`config.mk`:
```
export PLATFORM = asap7
export DESIGN_NAME = piece_dispenser
export DESIGN_NICKNAME = d
export VERILOG_FILES = /design/src/rtl/piece_dispenser.sv
export SDC_FILE = /design/constraint.sdc
export NUM_CORES = 1
export LEC_CHECK = 0
export BUFFER_PORTS_ARGS = -buffer_cell BUFx2_ASAP7_75t_R
export CAP_MARGIN = 40
export CELL_PAD_IN_SITES_DETAIL_PLACEMENT = 1
export CELL_PAD_IN_SITES_GLOBAL_PLACEMENT = 1
export CORE_ASPECT_RATIO = 0.8
export CORE_MARGIN = 1
export CORE_UTILIZATION = 52
export CORNER = TC
export CTS_CLUSTER_DIAMETER = 8
export DETAILED_ROUTE_END_ITERATION = 6
export PLACE_DENSITY = 0.88
export SYNTH_ARGS = -nofsm -noshare
export SYNTH_HDL_FRONTEND = slang
export SYNTH_SLANG_ARGS = --single-unit
```
`constraint.sdc`:
```
# times in ps, capacitances in fF
create_clock -name clk -period 440 [get_ports clk]
set_input_delay 0 -clock clk [delete_from_list [all_inputs] [get_ports clk]]
set_output_delay 0 -clock clk [all_outputs]
set_load 1 [all_outputs]
```
`src/rtl/piece_dispenser.sv`:
```
// piece_dispenser
// Two-deep bag buffer between a 7-piece bag generator and a piece consumer.
// The "cur" buffer is dispensed slot by slot while the "nxt" buffer is
// refilled in the background by a small fetch FSM, so the consumer sees no
// bubble at a bag boundary as long as the generator keeps up.
// Optional look-ahead outputs (next_valid / next_piece) are built only when
// the macro PIECE_PREVIEW_EN is defined.
module piece_dispenser (
   input  logic        clk,
   input  logic        nreset,
   output logic        newbag,
   input  logic        bag_ready,
   input  logic [20:0] bag_pieces,
   output logic        piece_valid,
   output logic [2:0]  piece,
   input  logic        piece_take,
`ifdef PIECE_PREVIEW_EN
   output logic        next_valid,
   output logic [2:0]  next_piece,
`endif
   output logic        bag_err
);

   // Fetch FSM encoding.
   localparam logic [1:0] F_IDLE  = 2'd0;
   localparam logic [1:0] F_REQ   = 2'd1;
   localparam logic [1:0] F_GUARD = 2'd2;
   localparam logic [1:0] F_WAIT  = 2'd3;

   logic [1:0]  r_state;
   logic [1:0]  w_state_next;

   logic [20:0] r_cur;
   logic [2:0]  r_idx;
   logic [3:0]  r_cnt;

   logic [20:0] r_nxt;
   logic        r_nxt_full;

   logic        r_bag_err;

   logic        w_capture;
   logic        w_xfer;
   logic        w_load;

   // Select one 3-bit code out of a packed 7-slot bag; slot 0 sits in the LSBs.
   function automatic logic [2:0] slot_of(input logic [20:0] bag, input logic [2:0] idx);
      case (idx)
         3'd0:    return bag[2:0];
         3'd1:    return bag[5:3];
         3'd2:    return bag[8:6];
         3'd3:    return bag[11:9];
         3'd4:    return bag[14:12];
         3'd5:    return bag[17:15];
         3'd6:    return bag[20:18];
         default: return 3'd0;
      endcase
   endfunction

   // True when any slot of the bag carries the illegal code 7.
   function automatic logic has_seven(input logic [20:0] bag);
      logic found;
      found = 1'b0;
      for (int k = 0; k < 7; k++) begin
         if (bag[3*k +: 3] == 3'd7) found = 1'b1;
      end
      return found;
   endfunction

   // A capture happens only while waiting; the guard cycle before it masks a
   // ready level that is still left over from the previous bag.
   assign w_capture = (r_state == F_WAIT) && bag_ready;

   // A consumer handshake only counts while a piece is actually on offer.
   assign w_xfer = piece_valid && piece_take;

   // Refill cur from nxt when cur is empty, or on the very edge that takes
   // the last piece of cur so the consumer never sees an empty cycle.
   assign w_load = r_nxt_full && ((r_cnt == 4'd0) || (w_xfer && (r_cnt == 4'd1)));

   // Next-state logic of the fetch FSM.
   always_comb begin
      // NOTE: default first so every path assigns the output and no latch is inferred.
      w_state_next = r_state;
      case (r_state)
         F_IDLE:  if (!r_nxt_full) w_state_next = F_REQ;
         F_REQ:   w_state_next = F_GUARD;
         F_GUARD: w_state_next = F_WAIT;
         F_WAIT:  if (bag_ready) w_state_next = F_IDLE;
         default: w_state_next = F_IDLE;
      endcase
   end

   // Fetch FSM state register; reset abandons any fetch in progress.
   always_ff @(posedge clk or negedge nreset) begin
      // NOTE: non-blocking assignments in clocked blocks so every register samples pre-edge values.
      if (!nreset) r_state <= F_IDLE;
      else         r_state <= w_state_next;
   end

   // The request pulse is exactly the one cycle spent in F_REQ.
   assign newbag = (r_state == F_REQ);

   // Current bag: dispense slot by slot, or reload from nxt.
   always_ff @(posedge clk or negedge nreset) begin
      // NOTE: the bag buffers are plain flops and are reset too, so piece reads 0 while in reset.
      if (!nreset) begin
         r_cur <= '0;
         r_idx <= '0;
         r_cnt <= '0;
      end else if (w_load) begin
         r_cur <= r_nxt;
         r_idx <= 3'd0;
         r_cnt <= 4'd7;
      end else if (w_xfer) begin
         r_idx <= r_idx + 3'd1;
         r_cnt <= r_cnt - 4'd1;
      end
   end

   // Next bag: a capture wins over the drain caused by a simultaneous load,
   // so the load takes the old contents and the new bag stays queued.
   always_ff @(posedge clk or negedge nreset) begin
      if (!nreset) begin
         r_nxt      <= '0;
         r_nxt_full <= 1'b0;
      end else if (w_capture) begin
         r_nxt      <= bag_pieces;
         r_nxt_full <= 1'b1;
      end else if (w_load) begin
         r_nxt_full <= 1'b0;
      end
   end

   // Sticky error flag for any captured bag holding code 7; only reset clears it.
   always_ff @(posedge clk or negedge nreset) begin
      if (!nreset)                             r_bag_err <= 1'b0;
      else if (w_capture && has_seven(bag_pieces)) r_bag_err <= 1'b1;
   end

   assign piece_valid = (r_cnt != 4'd0);
   assign piece       = slot_of(r_cur, r_idx);
   assign bag_err     = r_bag_err;

`ifdef PIECE_PREVIEW_EN
   // Look-ahead: the following slot of cur, or slot 0 of nxt at the bag boundary.
   always_comb begin
      next_valid = 1'b0;
      next_piece = 3'd0;
      if (r_cnt >= 4'd2) begin
         next_valid = 1'b1;
         next_piece = slot_of(r_cur, r_idx + 3'd1);
      end else if ((r_cnt == 4'd1) && r_nxt_full) begin
         next_valid = 1'b1;
         next_piece = r_nxt[2:0];
      end
   end
`endif

endmodule

```
==> metrics.txt, run 1 <==
status finished, violations left; failing checks hold timing; Layout Area Growth over Synthesis 30.0%; Pint 457 uW; Setup-failing EPs final 0; CP cell instances INVx1 > NAND2x1 > AO33x2 > AO21x1 > BUFx2; PwrDens 15,700 nW/um^2; Yosys top cell area share 0.540; Tightest Hold Check Type in -> reg; Initial Util 0.543; cell area after layout 48.4 sq um; clock skew 8.65 ps; CP endpoint kind output port; Top Ports 31; detailed placement HPWL 502 um; Comb power frac 0.463; Yosys top cell by area DFFASRHQNx1; Simple-Gate Fraction of Synth Area 0.208; drt total wl 1220 um; largest family of logic cells by synthesized area simple AND/OR/NAND/NOR gates; Max H-tree Level 2; Inserted Clock Buffers 5; Die Footprint 110 sq um; Seq cells post-synth 53; post-CTS setup buffers 0; highest-delay cell along the critical path DFFASRHQNx1; leakage 31.7 nW; Placed Area 42.0 sq um; Net count, final 413; gpl congestion 0.543; Multi-input gate area 15.0 sq um; post-synthesis cell type count 27; Row Count 27; # port buffers 30; worst endpoint required time 440 ps; Post-synth ARST share 1.00; mean post-synth cell area 0.158 sq um; final worst path period share 0.768; first-pass GRT wire length 1650 um; most common cell in the netlist DFFASRHQNx1; vias 3,323; Peak Freq 2960 MHz; largest net degree at the start of global routing 54; Layout fillers 548; slowest stage delay, CP 108 ps; max-cap violations 0; sum of buffers and inverters on the critical path 2; share of post-route cells with drive strength above 1 0.414; Post-Synthesis Cells 235; share of power burned in the clock network 0.107; Commonest cells post-synth DFFASRHQNx1, AO21x1, NOR2x1; xor/xnor cell area share of the yosys netlist 0.00431; largest cells by area after synthesis DFFASRHQNx1, AO21x1, AOI21x1; GRT Total Usage 0.123; vias in the first global route 2,894; switching share of total power 0.399; clock tree buffer depth 2; worst-margin pin slew 240 ps; top_reg_cell synth DFFASRHQNx1; TritonCTS sink count 53; Clock Pin Slew Worst Setup and Hold Paths 53 ps; drt via density 7.50; Worst-Skew Late Latency 65 ps; Final min period 338 ps; worst rel slew slack 0.249; die height 9.56 um; sw power 304 uW; Ys Warns 1; critical path data arrival time 338 ps; register share of total power 0.430; Seq/Total Area, Yosys 0.540; Remaining DRCs 0; grt ovf 0; 1st-pass router iterations 4; CP delay by family, top flip-flops; number of antenna diodes 0; Root Driver BUFx2; fin. max-slew vios 0; CTS tree done; synthesized cell area 37.2 sq um; CTS resizes 0; Storage cell area 20.1 sq um; worst-path fanout max 12; WS Path Type reg -> out; routed len/inst 2.76 um; hold_buf cts 73; final hold vios 3; core box area 68.5 sq um; RSZ-0062 raised after global routing false; Compound-Gate Fraction of Synth Area 0.190; ANT nets after route 0; critical path launch point type register; adder-cell share of the synthesized area 0; DR iter-0 viols 99; worst hold margin -0.939 ps; final setup TNS 0 ps; worst vdd ir 4.68 mV; Die W 11.5 um
## cell type report
type,count,area share
sequential,53,0.415
multi-input combinational,152,0.309
timing repair buffer,107,0.163
tie,53,0.0479
tap,54,0.0326
clock buffer,7,0.0154
inverter,16,0.0145
clock inverter,1,0.00211
## power by group through the flow
stage / clock network [mW] / registers, mW / logic (mW)
final: 0.0814 / 0.327 / 0.353
after global placement: 0 / 0.321 / 0.274
after detailed placement: 0 / 0.322 / 0.280
after global routing: 0.0832 / 0.329 / 0.363
after floorplan: 0 / 0.300 / 0.270
after CTS: 0.0758 / 0.317 / 0.323
## routing by layer
layer | track usage | part of all wire | routed length, um
M6 | 0 | 0 | 0
M4 | 0.0321 | 0.16 | 195
M3 | 0.259 | 0.49 | 594
M7 | 0 | 0 | 0
M2 | 0.279 | 0.32 | 396
M5 | 0.0284 | 0.029 | 36
## per-stage QoR
step | cells | setup slack, ps | utilization | total power, mW | hold slack, ps
floorplan | 287 | 205 | - | 0.570 | -21.2
global placement | 359 | 160 | 0.613 | 0.595 | 15.2
detailed placement | 359 | 155 | 0.613 | 0.603 | 16.2
CTS | 440 | 116 | 0.703 | 0.716 | 2.09
global route | 443 | 96.6 | 0.706 | 0.775 | -1.54
finish | 443 | 102 | 0.706 | 0.761 | -0.939
## flip-flops by register name, summed over array words and instances, names as in the netlist
signal	cells
r_nxt	21
bag_err	1
r_nxt_full	1
r_cur	21
r_idx	3
r_state	2
r_cnt	4
## path summary, 6_finish.rpt
path | from | endpoint | slack, ps | cells past startpoint
max reg2reg | r_state[1]$_DFFE_PN0P_ | r_nxt[1]$_DFFE_PN0P_ | 106 | 6
min | bag_pieces[4] | r_nxt[4]$_DFFE_PN0P_ | -0.9 | 5
max | r_idx[0]$_DFFE_PN0P_ | piece[2] | 102 | 5
min reg2reg | r_cur[18]$_DFFE_PN0P_ | r_cur[18]$_DFFE_PN0P_ | 59 | 1
max in group asynchronous | nreset | r_nxt[3]$_DFFE_PN0P_ | 341 | 4
min in group asynchronous | nreset | r_nxt[4]$_DFFE_PN0P_ | 9 | 3
## cells in the final DEF, fill, tap and decap left out
master / instances
OAI21x1: 4
AND3x1: 7
BUFx2: 111
AO221x2: 1
OA211x2: 4
INVx5: 1
NAND2x1: 8
OA21x2: 4
OR3x1: 11
AND2x2: 22
OR5x2: 1
BUFx6f: 1
AOI21x1: 21
OR4x1: 3
OR2x2: 2
BUFx10: 1
TIEHIx1: 53
DFFASRHQNx1: 53
AND2x4: 1
NAND2x2: 1
AO33x2: 4
AO21x1: 29
XNOR2x2: 1
BUFx8: 1
AND4x2: 4
INVx1: 16
NOR2x2: 1
NOR2x1: 23
## worst register-to-register path: cells and delay by family, from the launching register on
kind	cells	stage delay, ps
compound gates	1	27
flops	1	90
buf+inv	3	94
simple gates	2	122
## kinds of logic after synthesis
family	count (synthesis)
flip-flops	53
AND/OR/NAND/NOR	84
AO/OA/AOI/OAI	67
other	1
XOR/XNOR	1
buffers and inverters	29
Power figures use the tool's default switching activity.
==> run 2: changes to the inputs <==
CORE_UTILIZATION = 48   (was 52)
PLACE_DENSITY = 0.83   (was 0.88)
clock period = 323 ps   (was 440 ps; I/O delays follow)
==> metrics.txt, run 2 (synthesized netlist as in run 1, its figures left out) <==
status finished clean; Peak Freq 3290 MHz; grt ovf 0; worst slack at placement 64.2 ps; leakage 31.5 nW; Layout fillers 576; largest net degree at the start of global routing 52; die height 9.87 um; CP cell instances INVx1 > AND2x2 > OA211x2 > OR3x1 > BUFx2; share of post-route cells with drive strength above 1 0.412; hold_buf cts 73; layer with the highest usage M2; Initial Util 0.503; post-layout util 0.653; Die W 11.8 um; number of antenna diodes 0; gpl congestion 0.523; routed len/inst 2.06 um; CTS resizes 0; Net count, final 413; RSZ-0062 raised after global routing false; drt total wl 914 um; Inserted Clock Buffers 5; Setup-failing EPs final 0; worst-margin pin slew 226 ps; DR iter-0 viols 96; M4 Resource Use GR 0.0330; max-cap violations 0; origin of the critical flop-to-flop path r_cnt[1]$_DFFE_PN0P_; highest-delay cell along the critical path DFFASRHQNx1; drt via density 6.45; ANT nets after route 0; top flop regs r_cur: 21 flops, r_nxt: 21 flops, r_cnt: 4 flops; WS Path Type reg -> out; # port buffers 30; worst setup path startpoint r_idx[2]$_DFFE_PN0P_; Placed Area 42.3 sq um; GRT Total Usage 0.100; worst rel slew slack 0.294; commonest non-fill, non-tap cell in the layout BUFx2; M2 GRT Util 0.235; fin. max-slew vios 0; worst vdd ir 6.00 mV; Clock Pin Slew Worst Setup and Hold Paths 49 ps; slowest stage delay, CP 86 ps; final worst path period share 0.941; Max H-tree Level 2; vias in the first global route 2,767; CP endpoint kind output port; detailed placement HPWL 489 um; cell area after layout 48.2 sq um; Worst-Skew Late Latency 61 ps; worst endpoint required time 323 ps; PwrDens 20,500 nW/um^2; clock skew 6.39 ps; Row Count 28; CTS tree done; Remaining DRCs 0; clock tree buffer depth 2; critical path data arrival time 304 ps; Tightest Hold Check Type in -> reg; first-pass GRT wire length 1460 um; worst-path fanout max 7; Die Footprint 117 sq um; Layout Area Growth over Synthesis 29.7%; 1st-pass router iterations 4; TritonCTS sink count 53; critical path launch point type register; Final min period 304 ps; core box area 73.9 sq um; vias 2,862; final hold vios 0; Root Driver BUFx2; Hold Path Origin bag_pieces[16]; post-CTS setup buffers 0; M3 Use GR 0.202; Worst Setup Slack, final 19.0 ps; commonest cells after routing, fill and taps aside BUFx2, DFFASRHQNx1, TIEHIx1, AO21x1, NOR2x1; Top Ports 31; final setup TNS 0 ps
[run 2: cell count changes in the layout (fill, tap and decap cells not counted)]
cell    delta
INVx4      +1
BUFx2      -3
BUFx3      +3
INVx5      -1
BUFx10     -1
[run 2: final timing paths]
kind / end / slack (ps) / depth (start not counted)
worst max-delay path: piece[0] / 19 / 5
worst min-delay path: r_nxt[16]$_DFFE_PN0P_ / 3 / 5
worst max register to register: r_cur[18]$_DFFE_PN0P_ / 56 / 3
worst min register to register: r_cur[5]$_DFFE_PN0P_ / 55 / 1
max in group asynchronous: r_nxt[5]$_DFFE_PN0P_ / 228 / 4
min in group asynchronous: r_nxt[0]$_DFFE_PN0P_ / 7 / 3
[run 2: routing by layer]
layer  vias up  wire length (um)
M1        1046                 -
M2        1587               323
M3         211               465
M4          18               110
M5           0                15
M6           0                 0
M7           -                 0
[run 2: final cells by class]
type                    instances  area (sq um)  share of cell area
inverters                      16         0.700              0.0145
flip-flops and latches         53          20.1               0.416
clock buffers                   6         0.539              0.0112
well taps                      56          1.63              0.0338
tie cells                      53          2.32              0.0481
multi-input cells             152          15.0               0.310
repair buffers                107          7.92               0.164
clock inverters                 1        0.0875             0.00181
[run 2: where the power goes]
part	switching (mW)	leakage (nW)	internal, mW
clock	0.0615	0.682	0.0278
combinational	0.221	21.2	0.252
sequential	0.0911	9.58	0.334
[run 2: worst max-delay path, delay by kind of cell (launching register included)]
kind,cells,cell delay (ps)
AOI/OAI and AO/OA,1,35
buffers and inverters,2,61
and+or+nand+nor,2,63
DFF,1,86
[run 2: per-stage QoR]
| step | power [mW] | hold WS (ps) | instances |
|---|---|---|---|
| 2_1_floorplan | 0.776 | -21.2 | 287 |
| 3_3_place_gp | 0.819 | 15.4 | 364 |
| 3_5_place_dp | 0.828 | 17.2 | 364 |
| 4_1_cts | 0.966 | 2.49 | 444 |
| 5_1_grt | 1.02 | 1.36 | 444 |
| 6_report | 0.987 | 2.67 | 444 |
==> run 3: changes to the inputs <==
PLACE_DENSITY = not set   (was 0.83)
PLACE_DENSITY_LB_ADDON = 0.1   (was not set)
==> metrics.txt, run 3 (synthesized netlist as in run 1, its figures left out) <==
status finished, violations left; failing checks hold timing; layer with the highest usage M2; M4 Resource Use GR 0.0257; origin of the critical flop-to-flop path r_cnt[1]$_DFFE_PN0P_; CTS tree done; worst hold margin -1.90 ps; Net count, final 416; M2 GRT Util 0.231; TritonCTS sink count 53; switching share of total power 0.383; R2R Path End r_cur[13]$_DFFE_PN0P_; drt total wl 1010 um; RSZ-0062 raised after global routing false; Tightest Hold Check Type in -> async; worst slack at placement 65.1 ps; Pint 619 uW; max-cap violations 0; 1st-pass router iterations 4; worst rel slew slack 0.395; CP Capture Point piece[0]; number of antenna diodes 0; CP endpoint kind output port; critical path data arrival time 307 ps; Die Footprint 117 sq um; register share of total power 0.426; gpl congestion 0.524; leakage 31.8 nW; Reg2Reg Setup Slack 45 ps; final worst path period share 0.949; routed len/inst 2.26 um; drt via density 6.74; share of post-route cells with drive strength above 1 0.418; Root Driver BUFx2; die height 9.87 um; M3 Use GR 0.190; clock skew 8.25 ps; Die W 11.8 um; vias in the first global route 2,771; Setup-failing EPs final 0; critical path launch point type register; Row Count 28; GRT Total Usage 0.0950; clock tree buffer depth 2; final setup TNS 0 ps; worst vdd ir 5.99 mV; Initial Util 0.503; Worst Setup Slack, final 16.3 ps; detailed placement HPWL 487 um; Inserted Clock Buffers 5; fin. max-slew vios 0; post-CTS setup buffers 0; worst setup path startpoint r_idx[2]$_DFFE_PN0P_; DR iter-0 viols 80; worst-margin pin slew 194 ps; Worst-Skew Late Latency 62 ps; Register-to-Register Path Depth 3; ANT nets after route 0; Remaining DRCs 0; vias 3,018; grt ovf 0; Comb power frac 0.475; commonest cells after routing, fill and taps aside BUFx2, DFFASRHQNx1, TIEHIx1, AO21x1, NOR2x1; first-pass GRT wire length 1420 um; core box area 73.9 sq um; largest net degree at the start of global routing 46; Max H-tree Level 2; WS Path Type reg -> out; final hold vios 3; Final min period 307 ps; share of power burned in the clock network 0.099; worst-path fanout max 7; Top Ports 31; # port buffers 30; Peak Freq 3260 MHz; Clock Pin Slew Worst Setup and Hold Paths 49 ps; worst endpoint required time 323 ps; PwrDens 20,600 nW/um^2; CTS resizes 0; top flop regs r_cur: 21 flops, r_nxt: 21 flops, r_cnt: 4 flops; Layout Area Growth over Synthesis 31.2%; sw power 385 uW; commonest non-fill, non-tap cell in the layout BUFx2
-- run 3: cell count changes in the layout (fill, tap and decap cells not counted) --
cell,delta
INVx3,+1
BUFx10,+1
CKINVDCx5p33,+1
INVx4,-1
BUFx2,+3
BUFx8,-1
-- run 3: layer usage --
metal  routed length [um]  vias to the layer above
M7                      0                        -
M6                      0                        0
M5                     18                        0
M4                    121                       23
M3                    502                      256
M2                    372                     1686
M1                      -                     1053
-- run 3: area by class of cell --
| class | instances | area (sq um) |
|---|---|---|
| clock buffers | 6 | 0.569 |
| clock inverters | 2 | 0.394 |
| fillers | 568 | 25.1 |
| inverters | 16 | 0.700 |
| multi-input cells | 152 | 15.0 |
| flip-flops and latches | 53 | 20.1 |
| well taps | 56 | 1.63 |
| tie cells | 53 | 2.32 |
| repair buffers | 110 | 8.14 |
-- run 3: metrics by stage --
step / power [mW] / utilization / hold slack [ps] / cells / instance area, sq um
3_5_place_dp: 0.827 / 0.572 / 15.9 / 364 / 42.3
5_1_grt: 1.03 / 0.660 / -1.29 / 448 / 48.8
2_1_floorplan: 0.776 / - / -21.2 / 287 / 39.5
4_1_cts: 0.978 / 0.659 / 0.203 / 447 / 48.7
3_3_place_gp: 0.820 / 0.572 / 15.8 / 364 / 42.3
6_report: 1.00 / 0.660 / -1.90 / 448 / 48.8
-- run 3: power groups by stage --
stage	registers [mW]	clock network [mW]	logic, mW
floorplan	0.408	0	0.368
global placement	0.427	0	0.393
detailed placement	0.428	0	0.399
CTS	0.420	0.0997	0.458
global route	0.433	0.105	0.497
finish	0.428	0.0995	0.477
-- run 3: critical path, stage by stage, from the launching register on --
cell and delay [ps]:
DFFASRHQNx1 87, INVx1 40, AND2x2 34, OA211x2 36, OR3x1 29, BUFx2 20
-- run 3: worst min-delay path by stage --
stage | to | slack, ps
6_report | r_cur[5]$_DFFE_PN0P_ | -2
5_1_grt | r_nxt[17]$_DFFE_PN0P_ | -1
4_1_cts | r_nxt[11]$_DFFE_PN0P_ | 0.2
3_5_place_dp | r_state[0]$_DFFE_PN0P_ | 16
3_3_place_gp | r_state[0]$_DFFE_PN0P_ | 16
2_1_floorplan | bag_err$_DFFE_PN0P_ | -21
-- run 3: what timing repair did --
item	in CTS	in global routing
hold buffers	75	1
setup endpoints to repair	0	0
hold endpoints to repair	78	1
